[config.mk]
export PLATFORM = ihp-sg13g2
export DESIGN_NAME = tinyvga_dither_out
export DESIGN_NICKNAME = d
export VERILOG_FILES = /design/src/rtl/tinyvga_dither_out.sv
export SDC_FILE = /design/constraint.sdc
export NUM_CORES = 1
export LEC_CHECK = 0
export ABC_CLOCK_PERIOD_IN_PS = 2000
export BUFFER_PORTS_ARGS = -buffer_cell sg13g2_buf_2
export CAP_MARGIN = 20
export CORE_MARGIN = 24
export CORE_UTILIZATION = 50
export DETAILED_ROUTE_END_ITERATION = 8
export PLACE_DENSITY = 0.75
export SYNTH_ARGS = -nofsm -noshare
export SYNTH_HDL_FRONTEND = slang
export SYNTH_SLANG_ARGS = --single-unit
[constraint.sdc]
create_clock -name clk -period 2 [get_ports clk]
set_clock_uncertainty 0.15 [all_clocks]
set_input_delay 0.4 -clock clk [delete_from_list [all_inputs] [get_ports clk]]
set_output_delay 0.4 -clock clk [all_outputs]
set_load 0.03 [all_outputs]
[src/rtl/tinyvga_dither_out.sv]
// tinyvga_dither_out
//   Output stage for the TinyVGA PMOD. Quantises 8-bit RGB to 2 bits per
//   channel with a 4x4 ordered (Bayer) dither. The pattern can rotate from
//   frame to frame. The block delay-aligns hsync/vsync/display_on with the
//   pixel path, applies blanking, and owns the frame counter.
// Ports
//   clk, reset          pixel clock; asynchronous active-high reset
//   hsync_in, vsync_in  active-high raw syncs
//   display_on          visible-area flag
//   hpos_lsb, vpos_lsb  low position bits aligned with r/g/b_in
//   r_in, g_in, b_in    8-bit colour
//   dither_en           0 = plain truncation to c[7:6]
//   uo_out              {hs,B[0],G[0],R[0],vs,B[1],G[1],R[1]}
//   frame_count         frames elapsed since reset (wraps)
//   frame_tick          one-clk pulse when frame_count advances
module tinyvga_dither_out #(
   parameter int unsigned SYNC_DELAY = 0,
   parameter int unsigned FRAME_W    = 12,
   parameter bit          TEMPORAL   = 1'b1,
   parameter bit          HSYNC_INV  = 1'b1,
   parameter bit          VSYNC_INV  = 1'b1
) (
   input  logic               clk,
   input  logic               reset,
   input  logic               hsync_in,
   input  logic               vsync_in,
   input  logic               display_on,
   input  logic [1:0]         hpos_lsb,
   input  logic [1:0]         vpos_lsb,
   input  logic [7:0]         r_in,
   input  logic [7:0]         g_in,
   input  logic [7:0]         b_in,
   input  logic               dither_en,
   output logic [7:0]         uo_out,
   output logic [FRAME_W-1:0] frame_count,
   output logic               frame_tick
);

   // uo_out_q is the final sync stage, so only 1+SYNC_DELAY stages live here.
   localparam int unsigned SD = 1 + SYNC_DELAY;

   logic [SD-1:0]      hs_pipe_q, hs_pipe_d;
   logic [SD-1:0]      vs_pipe_q, vs_pipe_d;
   logic [SD-1:0]      de_pipe_q, de_pipe_d;

   logic [7:0]         r_q, g_q, b_q;
   logic [1:0]         hpos_q, vpos_q;
   logic               den_q;

   logic [7:0]         uo_out_q, uo_out_d;
   logic               vs_q;
   logic [FRAME_W-1:0] frame_count_q, frame_count_d;
   logic               frame_tick_q, frame_tick_d;

   function automatic logic [3:0] bayer(input logic [1:0] row, input logic [1:0] col);
      logic [3:0] t;
      case ({row, col})
         4'h0: t = 4'd0;   4'h1: t = 4'd8;   4'h2: t = 4'd2;   4'h3: t = 4'd10;
         4'h4: t = 4'd12;  4'h5: t = 4'd4;   4'h6: t = 4'd14;  4'h7: t = 4'd6;
         4'h8: t = 4'd3;   4'h9: t = 4'd11;  4'hA: t = 4'd1;   4'hB: t = 4'd9;
         4'hC: t = 4'd15;  4'hD: t = 4'd7;   4'hE: t = 4'd13;  default: t = 4'd5;
      endcase
      return t;
   endfunction

   // Round up by one level when the dropped fraction beats the threshold.
   // Level 3 saturates; c[1:0] never matters.
   function automatic logic [1:0] quant(input logic [7:0] c, input logic [3:0] t,
                                        input logic en);
      logic [1:0] q;
      q = c[7:6];
      if (en && (c[5:2] > t) && (q != 2'd3)) q = q + 2'd1;
      return q;
   endfunction

   logic [1:0] off, col;
   logic [3:0] thr;
   logic [1:0] rq, gq, bq;
   logic       hs_o, vs_o, de_o;
   logic       vs_rise;

   always_comb begin
      hs_pipe_d    = hs_pipe_q;
      vs_pipe_d    = vs_pipe_q;
      de_pipe_d    = de_pipe_q;
      hs_pipe_d[0] = hsync_in;
      vs_pipe_d[0] = vsync_in;
      de_pipe_d[0] = display_on;
      for (int i = 1; i < int'(SD); i++) begin
         hs_pipe_d[i] = hs_pipe_q[i-1];
         vs_pipe_d[i] = vs_pipe_q[i-1];
         de_pipe_d[i] = de_pipe_q[i-1];
      end
   end

   always_comb begin
      off  = TEMPORAL ? frame_count_q[1:0] : 2'd0;
      col  = hpos_q + off;
      thr  = bayer(vpos_q, col);
      rq   = quant(r_q, thr, den_q);
      gq   = quant(g_q, thr, den_q);
      bq   = quant(b_q, thr, den_q);
      hs_o = hs_pipe_q[SD-1] ^ HSYNC_INV;
      vs_o = vs_pipe_q[SD-1] ^ VSYNC_INV;
      de_o = de_pipe_q[SD-1];
      if (!de_o) begin
         rq = 2'd0;
         gq = 2'd0;
         bq = 2'd0;
      end
      uo_out_d = {hs_o, bq[0], gq[0], rq[0], vs_o, bq[1], gq[1], rq[1]};
   end

   // The frame counter watches the undelayed vsync, so upstream animation
   // sees the new count early in vertical blank.
   always_comb begin
      vs_rise       = vsync_in & ~vs_q;
      frame_count_d = frame_count_q + (vs_rise ? FRAME_W'(1) : FRAME_W'(0));
      frame_tick_d  = vs_rise;
   end

   always_ff @(posedge clk or posedge reset) begin
      if (reset) begin
         hs_pipe_q     <= '0;
         vs_pipe_q     <= '0;
         de_pipe_q     <= '0;
         r_q           <= '0;
         g_q           <= '0;
         b_q           <= '0;
         hpos_q        <= '0;
         vpos_q        <= '0;
         den_q         <= 1'b0;
         uo_out_q      <= {HSYNC_INV, 3'b000, VSYNC_INV, 3'b000};
         vs_q          <= 1'b0;
         frame_count_q <= '0;
         frame_tick_q  <= 1'b0;
      end else begin
         hs_pipe_q     <= hs_pipe_d;
         vs_pipe_q     <= vs_pipe_d;
         de_pipe_q     <= de_pipe_d;
         r_q           <= r_in;
         g_q           <= g_in;
         b_q           <= b_in;
         hpos_q        <= hpos_lsb;
         vpos_q        <= vpos_lsb;
         den_q         <= dither_en;
         uo_out_q      <= uo_out_d;
         vs_q          <= vsync_in;
         frame_count_q <= frame_count_d;
         frame_tick_q  <= frame_tick_d;
      end
   end

   assign uo_out      = uo_out_q;
   assign frame_count = frame_count_q;
   assign frame_tick  = frame_tick_q;

endmodule

Word-level counts from Yosys, hierarchy flattened. Memory sizes are Yosys's and may differ from the RTL's. Index checks and enable logic that the tools add are counted.

Memories kept: 1. Output and inout bits: 21. Logic and storage cells: 40. Memory bits (read-only): 64. Bits of input ports: 34. Register bits: 53.

$add $sub $neg: 5. Muxes and demuxes: 7. Eq/ne operators: 3. Reduce and logical (&&, ||, !) cells: 6. Bitwise gates (word level): 3. Order comparisons: 3.

Memory list: (no name shown) (depth 16, width 4, rd ports 1, clocked after memory_dff 0, write ports 0, RTL line 57) `case ({row, col})`.

Operators with widths (number): 12-bit by 1-bit adder with 12-bit output (1); 4-bit > comparator (3); 2-bit two-way mux (6); 2-bit by 1-bit adder with 2-bit output (second input constant) (3); 1-bit logical AND (6); 2-bit inequality test (second input constant) (3); 2-bit adder (1); 1-bit NOT (2); 1-bit AND (1); 1-bit two-way mux (1).

Longest topological paths before layout. Gate-level depths: netlist of run 1. An unclocked memory read counts as a cell.

Depth after elaboration: 7. Mapped depth: 7. Mapped depth without buffers: 6.

Worst setup path before layout of run 1. OpenSTA, ideal clock, no wires.

Path kind: input to register. Start point: input vsync_in. End point: register frame_count_q[11] (netlist: frame_count[11]). Path slack: 401 ps. Arrival time: 1324 ps. Stages: 6. Path through: nor2b_2 > and4_1 > and4_2 > and4_1 > nand3_1 > xnor2_1.

Cells in the longest elaborated chain, start to end: 3.

Ends and longest elaborated chain: from (decl) (RTL line 26) `input logic vsync_in,`; 1-bit AND (RTL line 117) `vs_rise = vsync_in & ~vs_q;`; 1-bit two-way mux (RTL line 118) `frame_count_d = frame_count_q + (vs_rise ? FRAME_W'(1) : FRAME_W'(0));`; 12-bit by 1-bit adder with 12-bit output (RTL line 118); via frame_count_d[11] (RTL line 52) `logic [FRAME_W-1:0] frame_count_q, frame_count_d;`; to (signal assigned) (RTL line 149) `frame_count_q <= frame_count_d;`; to (decl) (RTL line 52).

The timed path passes the listed nets, and every way through them passes these cells.

Final worst setup path of run 1.
Start point: register frame_count_q[0] (netlist: frame_count[0]). End point: register uo_out_q[4] (netlist: uo_out[4]).

Cells in the longest elaborated chain, start to end: 7.

Ends and longest elaborated chain: 2-bit adder (RTL line 98) `col = hpos_q + off;`; memory read 16 x 4 bit; 4-bit > comparator (RTL line 72) `if (en && (c[5:2] > t) && (q != 2'd3)) q = q + 2'd1;`; 1-bit logical AND (2 in a row) (RTL line 72); 2-bit two-way mux (RTL line 72); 2-bit two-way mux (RTL line 106) `if (!de_o) begin`; via rq[0] (RTL line 78) `logic [1:0] rq, gq, bq;`; to (signal assigned) (RTL line 133) `uo_out_q <= {HSYNC_INV, 3'b000, VSYNC_INV, 3'b000};`; to (signal assigned) (RTL line 147) `uo_out_q <= uo_out_d;`; to (decl) (RTL line 50) `logic [7:0] uo_out_q, uo_out_d;`.

The timed path passes the listed nets, and every way through them passes these cells.

==> results.py, run 1 <==
metrics = {
    "clock_tree": {
        "clock_sinks": 47,
        "cts-root-buf": "buf_4",
        "cts_made_buffers": 9,
        "cts_resized": 0,
        "clk_path_buf_depth": 2,
        "clk_pin_slew_ns": 0.04,
        "tritoncts": "done",
        "hold_buffers": 0,
        "clk_latency_ns": 0.22,
        "h-tree-depth": 3,
        "cts_setup_buffers": 0,
    },
    "synthesis": {
        "seq_area_frac_synth_pct": 69.0,
        "syn_inst": 144,
        "syn-num-nets": 178,
        "ys_ff_latch": 47,
        "yosys_warnings": 1,
        "synthesis.area_um2": 3340,
        "syn-mean-instance-area_um2": 23.2,
        "ys_types": 23,
    },
    "floorplanning": {
        "die_y_um": 130,
        "rows": 20,
        "die-area_um2": 16800,
        "taps": 0,
        "die_x_um": 130,
        "core-area_um2": 6170,
        "start_util_pct": 54.1,
        "io_pins": 55,
    },
    "power": {
        "p_switching_uw": 447,
        "p_sw_share_pct": 20.8,
        "vdd_drop_max_v": 0.00384,
        "finalPower_mw": 2.15,
        "p_int_mw": 1.70,
        "p_comb_share_pct": 16.5,
        "p_leak_nw": 162,
        "p_per_area_nw_per_um2": 544,
        "pwr-share-seq_pct": 67.1,
        "pwr-share-clk_pct": 16.4,
    },
    "critical_path": {
        "r2r_cells": 6,
        "arrival_ns": 1.55,
        "worstPathRequired_ns": 1.96,
        "cp_max_fo": 8,
        "cpPeakStageDelay_ns": 0.28,
        "cp_cell_sequence": "xor2_1 > xnor2_1 > nor2_1 > o21ai_1 > a221oi_1 > mux2_1",
        "r2r_end": "uo_out[4]$_DFF_PP0_",
        "crit_path_start_kind": "flop",
        "worst_path_max_delay_cell": "dfrbpq_1",
        "end_kind": "flop",
        "crit_type": "reg2reg",
        "r2r_start": "frame_count[0]$_DFF_PP0_",
        "r2r_slack_ns": 0.41,
    },
    "timing": {
        "tightest_slew_ns": 0.228,
        "max_freq_ghz": 0.628,
        "fanout_violations": 0,
        "setup_tns_ns": 0,
        "grt_setup_unrepaired": "no",
        "post-route-period-util_pct": 79.7,
        "final_max_slew_viol_count": 0,
        "period_needed_ns": 1.59,
        "setup_viol": 0,
        "hold_violations": 0,
        "relSlewSlack_pct": 90.9,
    },
    "cells_and_area": {
        "diodes": 0,
        "area_growth_pct": 18.2,
        "drive_above_1_share_pct": 28.7,
        "nets": 244,
        "nFillCells": 311,
    },
    "global_route": {
        "grt_antenna_before_repair": 0,
        "grt-ovfl-total": 0,
        "grtUsageTotal_pct": 4.33,
        "grt_pass1_wl_um": 8110,
        "first_global_vias": 1268,
        "grt_max_degree": 9,
    },
    "detailed_routing": {
        "firstDrtPassIters": 4,
        "drtIter0Drc": 29,
        "ant_nets": 0,
        "via_per_inst": 5.56,
        "wire_per_inst_um": 24.7,
        "routed_wl_um": 5160,
        "num_vias": 1163,
        "drc": 0,
    },
    "run": {
        "cap_violations": 0,
    },
    "min_path": {
        "hold_depth": 0,
        "holdCritStartpoint": "hs_pipe_q$_DFF_PP0_",
        "hp-class": "reg2reg",
        "min_to": "uo_out[7]$_DFF_PP1_",
    },
    "placed_design": {
        "dp_hpwl_um": 4180,
        "io_buffers": 48,
        "gp_congestion": 0.521,
    },
    "outcome": {
        "outcome": "complete, no violations",
    },
}
-- worst max-delay path by stage --
stage,start,end,slack (ns),depth (start not counted)
2_1_floorplan,vsync_in,frame_count[11]$_DFF_PP0_,0.40,6
4_1_cts,frame_count[0]$_DFF_PP0_,uo_out[4]$_DFF_PP0_,0.41,6
5_1_grt,frame_count[0]$_DFF_PP0_,uo_out[4]$_DFF_PP0_,0.30,6
6_report,frame_count[0]$_DFF_PP0_,uo_out[4]$_DFF_PP0_,0.41,6
3_5_place_dp,vsync_in,frame_count[11]$_DFF_PP0_,0.26,7
3_3_place_gp,vsync_in,frame_count[11]$_DFF_PP0_,0.30,7
-- stage by stage --
step | worst slack (ns) | cells | util (%) | hold WS, ns | instance area [um^2]
2_1_floorplan | 0.401 | 144 | - | 0.0336 | 3340
3_3_place_gp | 0.296 | 199 | 61.7 | 0.0403 | 3810
3_5_place_dp | 0.257 | 199 | 61.7 | 0.0439 | 3810
4_1_cts | 0.407 | 209 | 63.9 | 0.0557 | 3940
5_1_grt | 0.296 | 209 | 63.9 | 0.0620 | 3940
6_report | 0.407 | 209 | 63.9 | 0.0538 | 3940
-- synthesized netlist by cell type, drive strengths merged --
library cell / number / area share, %
nor3: 2 / 0.54
or2: 3 / 0.82
and2: 5 / 1.4
nand2: 11 / 2.4
xor2: 8 / 3.5
nand3b: 3 / 1.1
nand3: 3 / 0.82
dfrbpq: 47 / 69
inv: 4 / 0.65
xnor2: 10 / 4.4
nand2b: 6 / 1.6
buf: 2 / 0.92
nor2: 4 / 0.87
mux2: 3 / 1.6
and3: 1 / 0.38
nor2b: 8 / 2.3
and4: 4 / 1.8
a21oi: 6 / 1.6
a221oi: 3 / 1.3
o21ai: 11 / 3.0
-- worst max-delay path: cells and delay by family, from the launching register on --
kind            cells  cell delay, ns
mux                 1            0.20
xor+xnor            2            0.47
flops               1            0.28
compound gates      2            0.27
simple gates        1            0.10
-- cell families (layout without fill, tap and decap cells) --
family / after synthesis / count (layout) / share of synthesized area (%)
buffers and inverters: 6 / 71 / 1.58
and+or+nand+nor: 50 / 50 / 14.0
xor gates and xnor gates: 18 / 18 / 7.83
AOI/OAI and AO/OA: 20 / 20 / 5.93
muxes: 3 / 3 / 1.63
DFF: 47 / 47 / 69.0
-- power groups by stage --
stage | logic, mW | clock network (mW) | registers [mW]
after floorplan | 0.201 | 0 | 1.51
after global placement | 0.348 | 0 | 1.45
after detailed placement | 0.360 | 0 | 1.45
after CTS | 0.361 | 0.361 | 1.44
after global routing | 0.387 | 0.391 | 1.45
final | 0.355 | 0.352 | 1.44
-- registers in the layout, summed over array words and instances, names as in the netlist --
| name | cells |
|---|---|
| frame_tick | 1 |
| den_q | 1 |
| frame_count | 12 |
| b_q | 6 |
| uo_out | 8 |
| vpos_q | 2 |
| vs_q | 1 |
| hs_pipe_q | 1 |
| de_o | 1 |
| g_q | 6 |
| hpos_q | 2 |
| r_q | 6 |
-- layout make-up --
| class | count | area [um^2] | area share (%) |
|---|---|---|---|
| repair buffers | 57 | 503 | 12.7 |
| inverters | 4 | 21.8 | 0.552 |
| flip-flops and latches | 47 | 2300 | 58.4 |
| clock buffers | 9 | 131 | 3.31 |
| clock inverters | 1 | 5.44 | 0.138 |
| multi-input cells | 91 | 982 | 24.9 |
-- cell usage in the layout, fill, tap and decap left out, drive strengths merged --
cell / netlist / routed
buf: 2 / 66
dfrbpq: 47 / 47
nand2: 11 / 11
o21ai: 11 / 11
xnor2: 10 / 10
xor2: 8 / 8
nor2b: 8 / 8
a21oi: 6 / 6
nand2b: 6 / 6
and2: 5 / 5
inv: 4 / 5
nor2: 4 / 4
and4: 4 / 4
nand3: 3 / 3
nand3b: 3 / 3
a221oi: 3 / 3
mux2: 3 / 3
or2: 3 / 3
nor3: 2 / 2
and3: 1 / 1
-- per-layer routing --
layer / share of wire, % / wire (um) / vias to the layer above / track usage, %
Metal1: - / - / 651 / -
Metal2: 60 / 3110 / 501 / 11.4
Metal3: 39 / 2020 / 11 / 6.47
Metal4: 0.66 / 34 / 0 / 0
Metal5: 0 / 0 / - / 0
Power figures use the tool's default switching activity.
==> run 2: changes to the inputs <==
ABC_CLOCK_PERIOD_IN_PS = 1500   (was 2000)
clock period = 1.5 ns   (was 2 ns; I/O delays follow)
==> results.py, run 2 (same netlist as run 1, synthesis figures left out) <==
metrics = {
    "outcome": {
        "outcome": "complete, no violations",
    },
    "detailed_routing": {
        "drc": 0,
        "num_vias": 1301,
        "routed_wl_um": 5970,
        "firstDrtPassIters": 4,
        "wire_per_inst_um": 24.1,
        "wl_metal2_um": 3730,
        "drtIter0Drc": 75,
        "via_per_inst": 5.25,
        "wl_metal3_um": 2200,
        "ant_nets": 0,
        "wl_metal4_um": 41,
    },
    "timing": {
        "post-route-period-util_pct": 94.5,
        "period_needed_ns": 1.42,
        "relSlewSlack_pct": 91.4,
        "setup_slack_ns": 0.0823,
        "tightest_slew_ns": 0.217,
        "final_max_slew_viol_count": 0,
        "fanout_violations": 0,
        "max_freq_ghz": 0.705,
        "hold_violations": 0,
        "setup_viol": 0,
    },
    "power": {
        "p_per_area_nw_per_um2": 663,
        "p_leak_nw": 145,
        "p_comb_share_pct": 19.8,
        "p_int_mw": 2.35,
        "p_sw_share_pct": 21.3,
        "pwr-share-seq_pct": 64.3,
        "p_switching_uw": 634,
        "pwr-share-clk_pct": 15.9,
        "finalPower_mw": 2.98,
        "vdd_drop_max_v": 0.00444,
    },
    "clock_tree": {
        "clk_pin_slew_ns": 0.04,
        "clk_path_buf_depth": 2,
        "tritoncts": "done",
        "cts-root-buf": "buf_4",
        "h-tree-depth": 3,
        "clock_sinks": 47,
        "cts_made_buffers": 9,
        "clk_latency_ns": 0.22,
    },
    "floorplanning": {
        "die_y_um": 130,
        "io_pins": 55,
        "die-area_um2": 16800,
        "die_x_um": 130,
        "start_util_pct": 54.1,
        "taps": 0,
        "core-area_um2": 6170,
        "rows": 20,
    },
    "critical_path": {
        "crit_path_start_kind": "flop",
        "end_kind": "flop",
        "crit_type": "reg2reg",
        "arrival_ns": 1.37,
        "worstPathRequired_ns": 1.45,
        "r2r_cells": 8,
        "cp_max_fo": 3,
        "r2r_slack_ns": 0.08,
    },
    "cells_and_area": {
        "fin_util_pct": 72.8,
        "layout_commonest_cell": "buf_2",
        "nets": 283,
        "largest_reg_flops": 12,
        "drive_above_1_share_pct": 26.2,
        "diodes": 0,
        "most-common-layout-cells": "buf_2, dfrbpq_1, dlygate4sd3_1, buf_1",
        "area_growth_pct": 34.6,
        "final_cell_count_no_fill": 248,
    },
    "global_route": {
        "grt_pass1_wl_um": 8290,
        "grt_antenna_before_repair": 0,
        "first_global_vias": 1269,
        "grt_max_degree": 9,
        "grt-ovfl-total": 0,
        "grtUsageTotal_pct": 4.46,
    },
    "placed_design": {
        "io_buffers": 48,
        "gp_congestion": 0.518,
        "dp_hpwl_um": 4310,
        "place_ws_ns": -0.0243,
        "dp_cells": 208,
    },
    "min_path": {
        "hp-class": "in2reg",
        "hold_depth": 1,
    },
    "run": {
        "cap_violations": 0,
    },
}
## run 2: worst paths after layout
| path | start | end |
|---|---|---|
| max | hpos_q[0]$_DFF_PP0_ | uo_out[1]$_DFF_PP0_ |
| min in group asynchronous | reset | r_q[7]$_DFF_PP0_ |
| max reg2reg | hpos_q[0]$_DFF_PP0_ | uo_out[1]$_DFF_PP0_ |
| min | vsync_in | vs_q$_DFF_PP0_ |
| min reg2reg | hs_pipe_q$_DFF_PP0_ | uo_out[7]$_DFF_PP1_ |
| max in group asynchronous | reset | r_q[4]$_DFF_PP0_ |
## run 2: stage by stage
stage                     hold WS [ns]  cell area [um^2]  setup TNS, ns
final                           0.0195              4490              0
after detailed placement        0.0425              3910        -0.0311
after floorplan                 0.0336              3340              0
after global routing          -0.00182              4490        -0.0321
after global placement          0.0403              3910              0
after CTS                      0.00120              4050              0
## run 2: layer usage
layer / global-route usage, % / share of wire (%)
Metal2: 11.9 / 62
Metal3: 6.60 / 37
Metal4: 0 / 0.69
Metal5: 0 / 0
## run 2: final cells by class
class                   count  area [um^2]
clock inverters             1         5.44
repair buffers             96         1050
multi-input cells          91          982
flip-flops and latches     47         2310
inverters                   4         21.8
fillers                   244         1680
clock buffers               9          131
## run 2: power groups by stage
stage          registers [mW]  clock network (mW)  logic, mW
5_1_grt                  1.93               0.533      0.645
6_report                 1.92               0.474      0.590
2_1_floorplan            2.01                   0      0.268
3_3_place_gp             1.92                   0      0.502
3_5_place_dp             1.93                   0      0.519
4_1_cts                  1.91               0.482      0.526
## run 2: repair_timing
action,in CTS,in global routing
pin swaps,1,5
endpoints found under the hold margin,0,25
setup buffers,1,4
endpoints found under the setup margin,1,5
hold buffers,0,25
gates resized for setup,0,2
## run 2: critical path, cell delays in order, from the launching register on
cell and delay, ns:
dfrbpq_1 0.21, nand2_1 0.07, xor2_1 0.12, xnor2_1 0.17, buf_1 0.11, a221oi_1 0.21
buf_1 0.13, a21oi_1 0.07, nor2b_1 0.05
==> run 3: changes to the inputs <==
SETUP_SLACK_MARGIN = 0.5   (was unset)
==> results.py, run 3 (same netlist as run 1, synthesis figures left out) <==
metrics = {
    "outcome": {
        "outcome": "complete, no violations",
    },
    "power": {
        "p_per_area_nw_per_um2": 664,
        "finalPower_mw": 3.36,
        "vdd_drop_max_v": 0.00691,
        "p_leak_nw": 127,
    },
    "global_route": {
        "grt-ovfl-total": 0,
        "first_global_vias": 1407,
        "grtUsageTotal_pct": 5.20,
        "grt_antenna_before_repair": 0,
        "grt_pass1_wl_um": 9630,
        "grt_max_degree": 9,
    },
    "cells_and_area": {
        "nets": 302,
        "layout_commonest_cell": "buf_2",
        "most-common-layout-cells": "buf_2, buf_1, dfrbpq_1, dlygate4sd3_1, buf_8",
        "largest_reg_flops": 12,
        "drive_above_1_share_pct": 34.8,
        "final_cell_count_no_fill": 273,
        "area_growth_pct": 51.8,
        "nFillCells": 193,
        "multiInputGateArea_um2": 1010,
        "diodes": 0,
        "fin_util_pct": 82.1,
        "design_area_um2": 5060,
        "final-seq-area_um2": 2330,
    },
    "critical_path": {
        "end_kind": "flop",
        "crit_type": "reg2reg",
        "crit_path_start_kind": "flop",
        "r2r_end": "uo_out[4]$_DFF_PP0_",
        "r2r_start": "frame_count[0]$_DFF_PP0_",
        "worstPathRequired_ns": 1.47,
        "cp-startpoint": "frame_count[0]$_DFF_PP0_",
        "r2r_cells": 6,
        "crit_end": "uo_out[4]$_DFF_PP0_",
        "cp_max_fo": 4,
        "arrival_ns": 1.37,
        "r2r_slack_ns": 0.09,
    },
    "min_path": {
        "hold_depth": 0,
        "hp-class": "reg2reg",
        "holdCritStartpoint": "hs_pipe_q$_DFF_PP0_",
    },
    "floorplanning": {
        "die-area_um2": 16800,
        "start_util_pct": 54.1,
        "die_y_um": 130,
        "taps": 0,
        "die_x_um": 130,
        "rows": 20,
        "core-area_um2": 6170,
        "io_pins": 55,
    },
    "timing": {
        "setup_viol": 0,
        "hold_violations": 0,
        "relSlewSlack_pct": 91.1,
        "setup_slack_ns": 0.0912,
        "grt_setup_unrepaired": "yes",
        "whs_ns": 0.0487,
        "period_needed_ns": 1.41,
        "post-route-period-util_pct": 93.9,
        "tightest_slew_ns": 0.223,
        "max_freq_ghz": 0.710,
        "setup_tns_ns": 0,
        "fanout_violations": 0,
        "final_max_slew_viol_count": 0,
    },
    "clock_tree": {
        "cts-root-buf": "buf_4",
        "h-tree-depth": 3,
        "clk_latency_ns": 0.23,
        "cts_made_buffers": 9,
        "tritoncts": "done",
        "clk_pin_slew_ns": 0.05,
        "clock_sinks": 47,
        "clk_path_buf_depth": 2,
    },
    "detailed_routing": {
        "drtIter0Drc": 65,
        "firstDrtPassIters": 4,
        "routed_wl_um": 6590,
        "ant_nets": 0,
        "wire_per_inst_um": 24.1,
        "num_vias": 1445,
        "drc": 0,
        "via_per_inst": 5.29,
    },
    "placed_design": {
        "dp_cells": 206,
        "io_buffers": 48,
        "gp_congestion": 0.504,
        "dp_hpwl_um": 4400,
        "place_ws_ns": -0.0141,
        "dpl_cell_area_um2": 3870,
    },
    "run": {
        "cap_violations": 0,
    },
}
==> run 3: cell count changes in the layout (fill, tap and decap cells not counted), sizes merged <==
cell         change
dlygate4sd3      +1
buf             +24
==> run 3: routing by layer <==
layer	routed length (um)	vias up	GRT usage, %
Metal1	-	775	-
Metal2	4140	646	15.1
Metal3	2360	19	6.70
Metal4	68	5	0
Metal5	18	-	0
==> run 3: how the worst min path moves through the flow <==
stage | slack (ns) | to
finish | 0.05 | uo_out[7]$_DFF_PP1_
floorplan | 0.03 | uo_out[7]$_DFF_PP1_
global placement | 0.04 | uo_out[7]$_DFF_PP1_
detailed placement | 0.04 | uo_out[7]$_DFF_PP1_
CTS | 0.0002 | b_q[5]$_DFF_PP0_
global route | 0.06 | uo_out[7]$_DFF_PP1_
==> run 3: critical path, stage by stage, from the launching register on <==
cell      delay [ns]
dfrbpq_2        0.20
xor2_1          0.20
xnor2_1         0.18
nor2_1          0.09
o21ai_1         0.05
a221oi_1        0.22
mux2_1          0.21
==> run 3: power breakdown <==
group | switching (mW) | total (mW) | internal (mW)
logic | 0.383 | 0.898 | 0.515
clock network | 0.271 | 0.538 | 0.267
registers | 0.0722 | 1.93 | 1.86
total | 0.726 | 3.36 | 2.64
==> run 3: cell type report <==
type	instances	area share (%)
flip-flops and latches	47	46.0
repair buffers	115	30.0
inverters	4	0.609
clock buffers	15	3.44
multi-input cells	91	19.8
clock inverters	1	0.107
==> run 3: what timing repair did <==
item                       4_1_cts  5_1_grt
hold buffers                    14       12
hold endpoints to repair        14       12
setup buffers                   15       10
setup endpoints to repair       27       36
resized for setup               44       30
pin swaps                       12       11
